==> src/rtl/rlbp_timing_gen.sv <==
// Wishbone-programmed frame timing generator: N_CH windowed pulse channels,
// end-of-frame clear, one-shot/continuous sequencing and a comparator sampler.
module rlbp_timing_gen #(
  parameter int N_CH = 7,
  parameter int CW   = 12,
  parameter int SR_W = 8
) (
  input  logic            wb_clk_i,
  input  logic            rst,
  input  logic            wbs_cyc_i,
  input  logic            wbs_stb_i,
  input  logic            wbs_we_i,
  input  logic [3:0]      wbs_sel_i,
  input  logic [31:0]     wbs_adr_i,
  input  logic [31:0]     wbs_dat_i,
  output logic            wbs_ack_o,
  output logic [31:0]     wbs_dat_o,
  input  logic            start_i,
  input  logic            cmp_i,
  output logic [N_CH-1:0] ch_o,
  output logic            clr_o,
  output logic            cmp_valid_o,
  output logic [SR_W-1:0] sr_o,
  output logic            busy_o,
  output logic            irq_o
);

  typedef enum logic [1:0] {IDLE, RUN, DONE} state_e;

  state_e                 state_q, state_d;
  logic                   en_q, en_d;
  logic                   oneshot_q, oneshot_d;
  logic                   irq_en_q, irq_en_d;
  logic [CW-1:0]          period_q, period_d;
  logic [15:0]            frames_q, frames_d;
  logic [CW-1:0]          cmp_time_q, cmp_time_d;
  logic [N_CH-1:0]        pol_q, pol_d;
  logic [N_CH-1:0][CW-1:0] up_q, up_d;
  logic [N_CH-1:0][CW-1:0] down_q, down_d;
  logic                   done_q, done_d;
  logic [SR_W-1:0]        sr_q, sr_d;
  logic [CW-1:0]          cnt_q, cnt_d;
  logic [15:0]            fcnt_q, fcnt_d;
  logic [N_CH-1:0]        ch_q, ch_d;
  logic                   sync1_q, sync1_d;
  logic                   sync2_q, sync2_d;
  logic                   start_q, start_d;
  logic                   ack_q, ack_d;
  logic [31:0]            dat_q, dat_d;

  logic                   wb_sel;
  logic                   wb_acc;
  logic                   wb_wr;
  logic [7:0]             off;
  logic [31:0]            rdata;
  logic                   soft_start;
  logic                   en_eff;
  logic                   done_clr;
  logic                   sr_wr;
  logic                   start_edge;
  logic                   running;
  logic [15:0]            fcnt_inc;
  logic [15:0]            frames_eff;
  logic [SR_W-1:0]        sr_shift;
  logic                   unused_bits;

  assign unused_bits = ^{wbs_sel_i[3:1], wbs_adr_i[27:8], wbs_dat_i[31:16]};

  // A new access is taken only when no ack is outstanding, so a held strobe
  // can never produce two consecutive acks.
  assign wb_sel     = wbs_cyc_i & wbs_stb_i & (wbs_adr_i[31:28] == 4'h3);
  assign wb_acc     = wb_sel & ~ack_q;
  assign wb_wr      = wb_acc & wbs_we_i & wbs_sel_i[0];
  assign off        = wbs_adr_i[7:0];
  assign start_edge = start_i & ~start_q;
  assign running    = (state_q == RUN);
  assign fcnt_inc   = fcnt_q + 16'd1;
  assign frames_eff = (frames_q == 16'd0) ? 16'd1 : frames_q;

  generate
    if (SR_W == 1) begin : g_sr_one
      assign sr_shift = sync2_q;
    end else begin : g_sr_many
      assign sr_shift = {sr_q[SR_W-2:0], sync2_q};
    end
  endgenerate

  always_comb begin
    en_d       = en_q;
    oneshot_d  = oneshot_q;
    irq_en_d   = irq_en_q;
    period_d   = period_q;
    frames_d   = frames_q;
    cmp_time_d = cmp_time_q;
    pol_d      = pol_q;
    up_d       = up_q;
    down_d     = down_q;
    soft_start = 1'b0;
    en_eff     = en_q;
    done_clr   = 1'b0;
    sr_wr      = 1'b0;
    if (wb_wr) begin
      case (off)
        8'h00: begin
          en_d       = wbs_dat_i[0];
          oneshot_d  = wbs_dat_i[1];
          soft_start = wbs_dat_i[2];
          irq_en_d   = wbs_dat_i[3];
          en_eff     = wbs_dat_i[0];
        end
        8'h04: period_d   = wbs_dat_i[CW-1:0];
        8'h08: frames_d   = wbs_dat_i[15:0];
        8'h0C: cmp_time_d = wbs_dat_i[CW-1:0];
        8'h10: done_clr   = wbs_dat_i[1];
        8'h14: sr_wr      = 1'b1;
        8'h18: pol_d      = wbs_dat_i[N_CH-1:0];
        default: begin
          for (int i = 0; i < N_CH; i++) begin
            if (off == 8'(32 + 8 * i)) up_d[i] = wbs_dat_i[CW-1:0];
            if (off == 8'(36 + 8 * i)) down_d[i] = wbs_dat_i[CW-1:0];
          end
        end
      endcase
    end
  end

  always_comb begin
    rdata = '0;
    case (off)
      8'h00: rdata = {28'd0, irq_en_q, 1'b0, oneshot_q, en_q};
      8'h04: rdata = 32'(period_q);
      8'h08: rdata = 32'(frames_q);
      8'h0C: rdata = 32'(cmp_time_q);
      8'h10: rdata = {fcnt_q, 14'd0, done_q, running};
      8'h14: rdata = 32'(sr_q);
      8'h18: rdata = 32'(pol_q);
      default: begin
        for (int i = 0; i < N_CH; i++) begin
          if (off == 8'(32 + 8 * i)) rdata = 32'(up_q[i]);
          if (off == 8'(36 + 8 * i)) rdata = 32'(down_q[i]);
        end
      end
    endcase
    ack_d = wb_acc;
    dat_d = (wb_acc && !wbs_we_i) ? rdata : 32'd0;
  end

  // Clearing EN wins over frame bookkeeping; a DONE set wins over a W1C clear.
  always_comb begin
    state_d = state_q;
    cnt_d   = cnt_q;
    fcnt_d  = fcnt_q;
    done_d  = done_q;
    if (done_clr) done_d = 1'b0;
    case (state_q)
      IDLE: begin
        if (en_eff && (start_edge || soft_start)) begin
          state_d = RUN;
          cnt_d   = '0;
          fcnt_d  = '0;
        end
      end
      RUN: begin
        if (!en_eff) begin
          state_d = IDLE;
          cnt_d   = '0;
        end else if (cnt_q == period_q) begin
          cnt_d  = '0;
          fcnt_d = fcnt_inc;
          if (oneshot_q && (fcnt_inc >= frames_eff)) begin
            state_d = DONE;
            done_d  = 1'b1;
          end
        end else begin
          cnt_d = cnt_q + CW'(1);
        end
      end
      DONE:    state_d = IDLE;
      default: state_d = IDLE;
    endcase
  end

  always_comb begin
    ch_d = pol_q;
    for (int i = 0; i < N_CH; i++) begin
      if (running && (up_q[i] <= cnt_q) && (cnt_q < down_q[i])) ch_d[i] = ~pol_q[i];
    end
    sync1_d = cmp_i;
    sync2_d = sync1_q;
    start_d = start_i;
    sr_d    = sr_q;
    if (sr_wr) sr_d = wbs_dat_i[SR_W-1:0];
    else if (cmp_valid_o) sr_d = sr_shift;
  end

  always_ff @(posedge wb_clk_i) begin
    if (rst) begin
      state_q    <= IDLE;
      en_q       <= 1'b0;
      oneshot_q  <= 1'b0;
      irq_en_q   <= 1'b0;
      period_q   <= '0;
      frames_q   <= '0;
      cmp_time_q <= '0;
      pol_q      <= '0;
      up_q       <= '0;
      down_q     <= '0;
      done_q     <= 1'b0;
      sr_q       <= '0;
      cnt_q      <= '0;
      fcnt_q     <= '0;
      ch_q       <= '0;
      sync1_q    <= 1'b0;
      sync2_q    <= 1'b0;
      start_q    <= 1'b0;
      ack_q      <= 1'b0;
      dat_q      <= '0;
    end else begin
      state_q    <= state_d;
      en_q       <= en_d;
      oneshot_q  <= oneshot_d;
      irq_en_q   <= irq_en_d;
      period_q   <= period_d;
      frames_q   <= frames_d;
      cmp_time_q <= cmp_time_d;
      pol_q      <= pol_d;
      up_q       <= up_d;
      down_q     <= down_d;
      done_q     <= done_d;
      sr_q       <= sr_d;
      cnt_q      <= cnt_d;
      fcnt_q     <= fcnt_d;
      ch_q       <= ch_d;
      sync1_q    <= sync1_d;
      sync2_q    <= sync2_d;
      start_q    <= start_d;
      ack_q      <= ack_d;
      dat_q      <= dat_d;
    end
  end

  assign wbs_ack_o   = ack_q;
  assign wbs_dat_o   = dat_q;
  assign ch_o        = ch_q;
  assign clr_o       = running && (cnt_q == period_q);
  assign cmp_valid_o = running && (cnt_q == cmp_time_q);
  assign sr_o        = sr_q;
  assign busy_o      = running;
  assign irq_o       = done_q & irq_en_q;

endmodule

==> config.mk <==
export PLATFORM = asap7
export DESIGN_NAME = rlbp_timing_gen
export DESIGN_NICKNAME = d
export VERILOG_FILES = /design/src/rtl/rlbp_timing_gen.sv
export SDC_FILE = /design/constraint.sdc
export NUM_CORES = 1
export LEC_CHECK = 0
export BUFFER_PORTS_ARGS = -buffer_cell BUFx2_ASAP7_75t_R
export CAP_MARGIN = 40
export CORE_MARGIN = 1.2
export CORE_UTILIZATION = 58
export CORNER = TC
export CTS_BUF_LIST = BUFx8_ASAP7_75t_R BUFx16f_ASAP7_75t_R
export CTS_CLUSTER_DIAMETER = 50
export CTS_CLUSTER_SIZE = 40
export DETAILED_ROUTE_END_ITERATION = 7
export PLACE_DENSITY = 0.82
export SETUP_SLACK_MARGIN = 20.0
export SYNTH_ARGS = -nofsm -noshare
export SYNTH_HDL_FRONTEND = slang
export SYNTH_SLANG_ARGS = --single-unit
==> constraint.sdc <==
# times in ps, capacitances in fF
create_clock -name wb_clk_i -period 990 [get_ports wb_clk_i]
set_input_delay 198 -clock wb_clk_i [delete_from_list [all_inputs] [get_ports wb_clk_i]]
set_output_delay 198 -clock wb_clk_i [all_outputs]
set_load 1 [all_outputs]
# After elaboration in Yosys (flattened, before gate mapping)
# Index checks and enable logic that the tools add are counted.
[word_totals]
wordCells = 197
register_bits = 300
mem_count = 0
out_inout_bits = 52
latch_bits = 0
inputBits = 75
rom_bits = 0
ramBits = 0
[classes]
add_sub_neg = 2
magnitude_cmp = 15
eq_ne = 29
n_shift = 0
multipliers = 0
div_mod_pow = 0
n_reduce_logical = 50
muxes = 51
bitwise_logic = 18
[op_table]
columns = ["op", "n"]
rows = [
  ["two-way mux 32 bit", 13],
  ["case mux 32 bit (7 select lines)", 1],
  ["less-or-equal comparator 12 bit", 7],
  ["< comparator 12 bit", 7],
  ["equality test 8 x 6 -> 1 bit, second input constant", 8],
  ["two-way mux 16 bit", 4],
  ["equality test 8 x 7 -> 1 bit, second input constant", 6],
  ["two-way mux 12 bit", 4],
  ["AND reduction 3 bit", 15],
  ["case mux 16 bit (2 select lines)", 1],
  ["equality test 12 bit", 2],
  ["equality test 8 x 5 -> 1 bit, second input constant", 3],
  ["case mux 12 bit (2 select lines)", 1],
  ["two-way mux 1 bit", 20],
  ["logical AND 1 bit", 19],
  ["adder 16 x 1 -> 16 bit, second input constant", 1],
  ["equality test 8 x 4 -> 1 bit, second input constant", 2],
  [">= comparator 16 bit", 1],
  ["logical NOT 16 bit", 1],
  ["two-way mux 8 bit", 2],
  ["adder 12 x 1 -> 12 bit, second input constant", 1],
  ["AND reduction 2 bit", 6],
  ["NOT 1 bit", 11],
  ["equality test 8 x 3 -> 1 bit, second input constant", 1],
  ["16 further kinds", 28],
]

# Longest topological paths before layout
# Gate-level depths: netlist of run 1.
[logic_depth]
word_depth = 16
depth_mapped = 12
depth_no_buf = 10

# Least setup slack after synthesis of run 1
# OpenSTA, ideal clock, no wires.
[synth_path]
path_type = "input to register"
from = "input port wbs_adr_i[6]"
to = "register cnt_q[10]"
path_slack_ps = 444.1
t_arrival_ps = 525.8
path_stages = 10
path_buffers = 2
required_time_ps = 969.8
setup_ps = 20.2
path_cell_list = "BUFx3 OR4x2 OR2x6 OR4x1 AO31x2 OR3x1 BUFx6f OR5x1 NAND2x1 AND3x2"
[synth_via]
elab_chain_len = 7
elab_cells_between_ends = 11
classes_between = "1 x eq/ne; 6 x mux; 4 x reduce/logical"
[synth_rtl]
columns = ["item", "line_no", "text"]
rows = [
  ["start, declared", "14", "input logic [31:0] wbs_adr_i,"],
  ["logical NOT 8 bit *", "103", "case (off)"],
  ["two-way mux 1 bit", "103", ""],
  ["two-way mux 1 bit", "102", "if (wb_wr) begin"],
  ["logical OR 1 bit", "157", "if (en_eff && (start_edge || soft_start)) begin"],
  ["logical AND 1 bit", "157", ""],
  ["!= test 2 bit (no source line)", "n/a", ""],
  ["AND reduction 2 bit (no source line)", "n/a", ""],
  ["end signal, assigned", "231", "cnt_q <= cnt_d;"],
  ["end, declared", "42", "logic [CW-1:0] cnt_q, cnt_d;"],
]
# Mark *: on every way between the ends. The rest lies on a longest branch, timed or not.
# A chain may end at the register's enable or synchronous reset.

# Worst setup path in the final report of run 1
[layout_path]
from = "register cnt_q[4]"
to = "output port cmp_valid_o"
[layout_via]
elab_chain_len = 2
[layout_rtl]
columns = ["item", "line_no", "text"]
rows = [
  ["equality test 12 bit", "246", "assign cmp_valid_o = running && (cnt_q == cmp_time_q);"],
  ["logical AND 1 bit", "246", ""],
  ["end, declared", "22", "output logic cmp_valid_o,"],
]
# No other way between the ends.

==> results of run 1 <==
-- critical path, stage by stage, from the launching register on --
cell and delay, ps:
DFFHQNx1 53, BUFx3 55, INVx1 107, AO22x1 53, OR4x1 38, OR3x1 58, INVx2 44, BUFx2 30
-- worst max path at each step --
stage	start	to	slack, ps	cells after the start
6_report	cnt_q[4]	cmp_valid_o	256	7
2_1_floorplan	wbs_adr_i[6]	cnt_q[10]	444	10
3_5_place_dp	wbs_adr_i[1]	down_q[66]	280	8
4_1_cts	cnt_q[4]	cmp_valid_o	265	7
3_3_place_gp	wbs_adr_i[5]	down_q[61]	281	7
5_1_grt	cnt_q[4]	cmp_valid_o	245	7
-- registers in the layout (all words and copies together), names as in the netlist --
signal and flops:
ch_o 7, cmp_time_q 12, cnt_q 12, done_q 1, down_q 84, en_q 1
fcnt_q 16, frames_q 16, irq_en_q 1, oneshot_q 1, period_q 12, pol_q 7
sr_o 8, start_q 1, state_q 2, sync1_q 1, sync2_q 1, up_q 84
wbs_ack_o 1, wbs_dat_o 32
-- power breakdown --
group | leakage (nW) | internal, mW | total [mW] | switching, mW
combinational | 220 | 0.00397 | 0.0215 | 0.0173
clock | 5.22 | 0.0692 | 0.185 | 0.116
sequential | 65.6 | 0.356 | 0.356 | 0.000107
-- cell families after synthesis --
group / Yosys count / share of synthesized area (%)
AND/OR/NAND/NOR: 579 / 19.6
XOR/XNOR: 97 / 5.78
flip-flops: 300 / 32.5
adder cells (fa/ha/maj): 35 / 1.70
AO/OA/AOI/OAI: 714 / 32.3
buffers and inverters: 376 / 8.16
-- cell usage in the layout (no fill, tap or decap), types with 3 or more instances in the layout --
| cell type | synthesis | layout |
|---|---|---|
| NAND3x1 | 3 | 3 |
| AOI22x1 | 18 | 18 |
| INVx1 | 193 | 192 |
| AOI221x1 | 5 | 5 |
| OA211x2 | 277 | 277 |
| DFFHQNx1 | 300 | 300 |
| OR4x1 | 30 | 30 |
| OR3x1 | 53 | 53 |
| AO221x1 | 27 | 27 |
| AND3x1 | 52 | 52 |
| AO222x2 | 10 | 10 |
| AND5x1 | 6 | 6 |
| NOR3x1 | 7 | 7 |
| OA22x2 | 25 | 25 |
| BUFx2 | 176 | 87 |
| AOI21x1 | 34 | 34 |
| AND2x2 | 75 | 75 |
| AO21x1 | 143 | 143 |
| BUFx8 | 0 | 3 |
| AO211x2 | 4 | 4 |
| AO22x1 | 26 | 26 |
| OA21x2 | 39 | 39 |
| AND4x1 | 16 | 16 |
| OA33x2 | 10 | 10 |
| NAND2x1 | 224 | 224 |
| OR2x2 | 50 | 50 |
| OA31x2 | 7 | 7 |
| BUFx3 | 4 | 13 |
| BUFx16f | 0 | 8 |
| AO32x1 | 11 | 11 |
| OA222x2 | 24 | 24 |
| NOR2x1 | 47 | 47 |
| XOR2x2 | 50 | 50 |
| OAI21x1 | 16 | 16 |
| MAJx2 | 35 | 35 |
| OR5x1 | 13 | 13 |
| AO31x2 | 8 | 8 |
| OAI22x1 | 17 | 17 |
| AOI211x1 | 11 | 11 |
| XNOR2x2 | 46 | 46 |
-- layer usage --
layer,vias up,wire length (µm)
M1,7420,-
M2,11400,2300
M5,10,240
M3,2171,3570
M6,0,7
M7,-,0
M4,259,1250
-- cell type report --
cell class / count / share of cell area [%]
clock buffer: 11 / 1.14
clock inverter: 1 / 0.161
inverter: 194 / 3.14
multi-input combinational: 1425 / 58.8
sequential: 300 / 32.2
tap: 158 / 1.69
timing repair buffer: 102 / 2.86
==> run summary, run 1 <==
Multi-input logic area - 160 µm²
Final setup viols - 0
Vias per cell - 9.71
Grt peak-use layer - M2
Reg-to-reg setup timing slack - 464 ps
Synth-to-layout area growth - 0.920%
Type of origin of the critical path - flop
TritonCTS clock tree - built
WL/cell - 3.36 µm
Worst hold path type - reg2reg
DP Area - 268 µm²
Share of the synthesized area in the top cell type - 32.5%
Outcome - complete, but fails checks
I/O pins - 127
Period utilization - 74.1%
CTS root buffer - BUFx8
Largest net degree at the start of global routing - 124
ANT nets after route - 0
Vias - 21300
# resized after CTS - 0
Bufs on Longest Clock Path - 3
Setup repair bufs after CTS - 0
Primary FF master, synth - DFFHQNx1
Starting Density - 58.8%
Cell variety after synth - 46
Max VDD drop - 2.67 mV
Pwr Density - 2070 nW/µm²
Synth area leaders - DFFHQNx1 32%, OA211x2 12%, NAND2x1 7.3%, BUFx2 4.8%, AO21x1 4.6%
First-pass detailed-route iteration total - 4
Final worst slack - 256 ps
Final setup TNS - 0 ps
Die Y - 24.0 µm
DRC Markers - 0
Crit-path max FO - 25
Worst skew pair latency - 86 ps
Final Non-Filler Cells - 2191
Layout cell share with drive strength beyond 1 - 38.4%
Post-placement cell count - 2179
P_leak - 291 nW
Place WS - 280 ps
Flops & latches, synth - 300
Final Core Density - 59.3%
Post-synth top area cell - DFFHQNx1
Post-layout nets - 2109
Gr usage total - 14.6%
H-Tree Depth - 1
Final Cell Area - 272 µm²
Mean Syn Cell Area - 0.128 µm²
Initial DRC Count - 620
Vias in the first global route - 17800
Buffers on Ports - 87
Most instantiated cells after synthesis - 300 x DFFHQNx1, 277 x OA211x2, 224 x NAND2x1
CP arrival - 536 ps
CORE AREA - 458 µm²
Hpwl dp - 4.90 mm
CTS sink count - 300
Nature of the critical path endpoint - output port
Mapped cell area - 269 µm²
Clk slew on worst S/H paths - 25 ps
Synth Instances - 2101
Max Slew Vio Count - 38
Final total power - 562 µW
Worst reg2reg endpoint - ch_o[2]
Cells on worst reg2reg path - 8
Layout fillers - 2281
Final RePlAce weighted congestion - 0.625
Failing checks - slew limit
Cell depth of the worst min-delay path - 1
Min Tclk post-route - 734 ps
GR Util M3 - 30.0%
Most common cell in the netlist - DFFHQNx1
MaxCap Viol Count - 0
Syn_nets - 2176
Die area - 574 µm²
Sequential Area - 87.5 µm²
Worst Max-Slew Pin Slew - 345 ps
Highest Clock Rate - 1.36 GHz
Final wirelength - 7.35 mm
FFs w/ async S/R, synth - 0%
Seq/Total Area, Yosys - 32.5%
Number of CTS-inserted buffers - 11
Hold_buf cts - 0
CP required - 792 ps
Min-delay src - sync1_q
Final number of hold-violating endpoints - 0
WHS Endpoint - sync2_q
R2R Path Start - cnt_q[1]
Synth Warn # - 1
Number of diodes - 0
Rel. slew slack - -7.91%
First-pass GRT wire length - 10.6 mm
Chip width - 24.0 µm
Std cell rows - 79
WS Path Type - reg2out
Overflow after GRT - 0
Hold slack - 49.6 ps
Setup Skew - 9.23 ps
Grt M2 use - 33.6%
RSZ-0062 raised after global routing - false
Global routing M4 resource utilization - 4.47%
Note: power is estimated with default switching activity, not from simulation.
==> run 2: changes to the inputs <==
clock period = 750 ps   (was 990 ps; I/O delays follow)
==> run 2 against run 1 <==
Compared with the run above:
- the run now ends clean
- die area unchanged
- cell area rose by 0.27%
- critical path depth stayed put
- sequential share of layout area down 0.086 points
- register-to-register slack worse by 240 ps
- routed wire length rose by 0.24%
- core utilization up 0.16 points
- cell count rose by 0.32%
- hold slack better by 0.50 ps
- combinational power grew 34%
- non-clock buffer count up 7
- critical path type unchanged
- critical endpoint unchanged
- largest cell class unchanged
==> run summary, run 2 (synthesis results as in run 1) <==
Outcome - complete, no violations
Number of CTS-inserted buffers - 11
Rel. slew slack - 30.9%
Final wirelength - 7.37 mm
Layout fillers - 2205
Post-layout nets - 2116
Worst Max-Slew Pin Slew - 221 ps
ANT nets after route - 0
Type of origin of the critical path - flop
I/O pins - 127
Final Cell Area - 273 µm²
Sequential Area - 87.5 µm²
Cells on worst reg2reg path - 9
Vias per cell - 9.69
Die Y - 24.0 µm
Critical path's largest stage delay - 94 ps
CTS sink count - 300
Min Tclk post-route - 662 ps
Std cell rows - 79
Bufs on Longest Clock Path - 3
Bufs and invs on worst path - 4
Overflow after GRT - 0
Worst Setup SP - cnt_q[10]
Pwr Density - 2730 nW/µm²
Largest net degree at the start of global routing - 89
DRC Markers - 0
Crit-path max FO - 20
Setup repair bufs after CTS - 0
Worst hold path type - reg2reg
Max Slew Vio Count - 0
# resized after CTS - 0
Synth-to-layout area growth - 1.19%
CP max-delay cell - INVx1
Final number of hold-violating endpoints - 0
DP Area - 269 µm²
Worst skew pair latency - 87 ps
WS Path Type - reg2out
Gr usage total - 14.6%
CTS root buffer - BUFx8
Reg-to-reg setup timing slack - 221 ps
Final setup TNS - 0 ps
Period utilization - 88.2%
Final RePlAce weighted congestion - 0.637
Crit path cell chain - BUFx3 -> INVx1 -> AO22x1 -> OR4x1 -> OR3x1 -> INVx2 -> BUFx2
Worst reg2reg endpoint - ch_o[2]
Hold_buf cts - 0
Hpwl dp - 5.01 mm
Starting Density - 58.8%
Clk slew on worst S/H paths - 25 ps
TritonCTS clock tree - built
First-pass GRT wire length - 10.7 mm
Cell count along the critical path - 7
Most frequent cells in the layout - 300 x DFFHQNx1, 277 x OA211x2, 224 x NAND2x1
Setup Skew - 9.20 ps
Initial DRC Count - 687
Die area - 574 µm²
CP delay by family, top - buffers and inverters
Crit path capture - cmp_valid_o
CP required - 600 ps
First-pass detailed-route iteration total - 4
Buffers on Ports - 87
Number of diodes - 0
P_leak - 293 nW
Highest Clock Rate - 1.51 GHz
Max VDD drop - 3.52 mV
Chip width - 24.0 µm
H-Tree Depth - 1
MaxCap Viol Count - 0
Vias - 21300
Final setup viols - 0
Most common cell after layout, fill and taps aside - DFFHQNx1
RSZ-0062 raised after global routing - false
Layout cell share with drive strength beyond 1 - 38.6%
CP arrival - 512 ps
R2R Path Start - cnt_q[7]
Vias in the first global route - 18100
Nature of the critical path endpoint - output port
CORE AREA - 458 µm²
Multi-input logic area - 160 µm²
WL/cell - 3.35 µm
==> run 2: layer usage <==
metal  GRT usage (%)  up-vias  wire (µm)
M7                 0        -          0
M6                 0        0          3
M5              2.49        6        231
M4              4.75      222       1260
M3              30.6     2132       3600
M2              33.2    11500       2280
M1                 -     7435          -
==> run 2: area by class of cell <==
class | count | share of cell area [%]
Inverter | 194 | 3.13
Sequential cell | 300 | 32.1
Clock buffer | 11 | 1.13
Timing Repair Buffer | 109 | 3.12
Multi-Input combinational cell | 1425 | 58.7
Clock inverter | 1 | 0.160
Tap cell | 158 | 1.69
==> run 2: worst min-delay path by stage <==
stage | start | end | slack (ps) | cells after the start
after detailed placement | sync1_q | sync2_q | 50 | 1
after floorplan | sync1_q | sync2_q | 49 | 1
after CTS | sync1_q | sync2_q | 51 | 1
after global placement | sync1_q | sync2_q | 51 | 1
after global routing | sync1_q | sync2_q | 51 | 1
final | sync1_q | sync2_q | 50 | 1
==> run 2: worst reg2reg max path, delay by kind of cell, from the launching register on <==
family,cells,stage delay [ps]
AO/OA/AOI/OAI,4,144
buffers and inverters,2,159
flip-flops,1,128
AND/OR/NAND/NOR,3,82
==> run 2: power breakdown <==
| part | leakage (nW) | switching [mW] | internal (mW) | total [mW] |
|---|---|---|---|---|
| clock network | 5.22 | 0.153 | 0.0914 | 0.245 |
| logic | 222 | 0.0231 | 0.00559 | 0.0289 |
| registers | 65.6 | 0.000144 | 0.470 | 0.470 |
==> run 2: through the flow <==
stage	util (%)	std cells	total power [mW]	setup WS [ps]	hold slack, ps
floorplan	-	2101	0.511	252	48.9
global placement	58.7	2186	0.519	160	50.9
detailed placement	58.7	2186	0.519	159	50.1
global route	59.5	2198	0.753	80.3	51.0
finish	59.5	2198	0.744	88.5	50.1
CTS	59.5	2198	0.742	96.8	50.6
==> run 3: changes to the inputs <==
clock period = 670 ps   (was 750 ps; I/O delays follow)
==> run 3 against run 2 <==
Compared with the run above:
- power rose by 12%
- cell count rose by 0.64%
- cell area increased by 0.47%
- sequential share of layout area is 0.15 points lower
- core utilization rose by 0.28 points
- setup slack lost 21 ps
- sequential power is 12% higher
- register-to-register slack worse by 46 ps
- sequential cell count unchanged
- hold slack hardly changed
- clock skew rose by 2.4 ps
- largest power group unchanged
==> run summary, run 3 (synthesis results as in run 1) <==
Bufs on Longest Clock Path - 3
Overflow after GRT - 0
Max VDD drop - 3.92 mV
Routed length on M2 - 2.32 mm
Period utilization - 89.9%
Die Y - 24.0 µm
Worst skew pair latency - 89 ps
Max Slew Vio Count - 0
Vias in the first global route - 17900
Outcome - complete, no violations
Hold_buf cts - 0
Layout cell share with drive strength beyond 1 - 39.0%
Cells on worst reg2reg path - 8
Final number of hold-violating endpoints - 0
TritonCTS clock tree - built
P_leak - 295 nW
M4 Wirelength - 1.32 mm
Std cell rows - 79
RSZ-0062 raised after global routing - false
CTS sink count - 300
Vias - 21100
Final setup viols - 0
Min Tclk post-route - 603 ps
Highest routed layer - M6
CORE AREA - 458 µm²
I/O pins - 127
Starting Density - 58.8%
CTS root buffer - BUFx8
CP arrival - 469 ps
Reg-to-reg setup timing slack - 175 ps
First-pass GRT wire length - 10.7 mm
Type of origin of the critical path - flop
Die area - 574 µm²
Highest Clock Rate - 1.66 GHz
Gr usage total - 14.8%
Number of CTS-inserted buffers - 11
Hpwl dp - 5.10 mm
Most common cell after layout, fill and taps aside - DFFHQNx1
R2R Path Start - cnt_q[0]
MaxCap Viol Count - 0
Setup repair bufs after CTS - 0
Setup Skew - 11.6 ps
DRC Markers - 0
Min-delay src - sync1_q
Nature of the critical path endpoint - output port
WHS Endpoint - sync2_q
Chip width - 24.0 µm
First-pass detailed-route iteration total - 5
Final Core Density - 59.8%
Initial DRC Count - 746
Rel. slew slack - 31.6%
Post-layout nets - 2130
Worst Max-Slew Pin Slew - 219 ps
M3 wire length - 3.61 mm
Cell depth of the worst min-delay path - 1
Most frequent cells in the layout - 300 x DFFHQNx1, 277 x OA211x2, 224 x NAND2x1
Worst reg2reg endpoint - ch_o[0]
Final RePlAce weighted congestion - 0.650
Final setup TNS - 0 ps
Clk slew on worst S/H paths - 24 ps
Synth-to-layout area growth - 1.67%
Buffers on Ports - 87
ANT nets after route - 0
Final wirelength - 7.43 mm
Pwr Density - 3040 nW/µm²
WL/cell - 3.36 µm
CP required - 536 ps
Number of diodes - 0
Vias per cell - 9.52
Crit-path max FO - 17
Worst hold path type - reg2reg
WS Path Type - reg2out
Largest net degree at the start of global routing - 89
H-Tree Depth - 1
# resized after CTS - 0
## run 3: cell count changes in the layout (fill, tap and decap cells not counted), sizes merged
cell,delta
BUF,+14
## run 3: layout make-up
class | count | area [µm²]
multi-input cells | 1425 | 160
fillers | 2227 | 185
repair buffers | 123 | 9.78
inverters | 194 | 8.54
clock buffers | 11 | 3.09
clock inverters | 1 | 0.437
flip-flops and latches | 300 | 87.5
well taps | 158 | 4.61
## run 3: worst max path at each step
stage / from / to / cells past startpoint
floorplan: wbs_adr_i[6] / cnt_q[10] / 10
global placement: wbs_adr_i[2] / fcnt_q[4] / 9
detailed placement: wbs_adr_i[2] / fcnt_q[4] / 9
CTS: cnt_q[4] / cmp_valid_o / 7
global route: cnt_q[4] / cmp_valid_o / 7
finish: cnt_q[4] / cmp_valid_o / 7
## run 3: metal layers
| metal | vias up | track usage, % |
|---|---|---|
| M7 | - | 0 |
| M6 | 0 | 0 |
| M5 | 7 | 1.92 |
| M4 | 198 | 4.92 |
| M3 | 2113 | 30.4 |
| M2 | 11300 | 34.3 |
| M1 | 7463 | - |
## run 3: power by group
part           internal [mW]  switching, mW
Sequential             0.526       0.000157
Combinational        0.00652         0.0261
Clock                  0.102          0.173
## run 3: per-stage QoR
| step | std cells | hold slack (ps) | power [mW] | worst slack, ps | instance area, µm² |
|---|---|---|---|---|---|
| floorplan | 2101 | 48.9 | 0.572 | 188 | 269 |
| global placement | 2200 | 51.0 | 0.581 | 109 | 270 |
| detailed placement | 2200 | 50.4 | 0.582 | 105 | 270 |
| CTS | 2212 | 50.6 | 0.830 | 71.8 | 274 |
| global route | 2212 | 52.3 | 0.843 | 58.2 | 274 |
| finish | 2212 | 50.1 | 0.834 | 67.4 | 274 |
## run 3: critical path, stage by stage, from the launching register on
cell	delay [ps]
DFFHQNx1	95
BUFx3	62
INVx1	21
AO22x1	29
OR4x1	39
OR3x1	60
INVx2	43
BUFx2	30
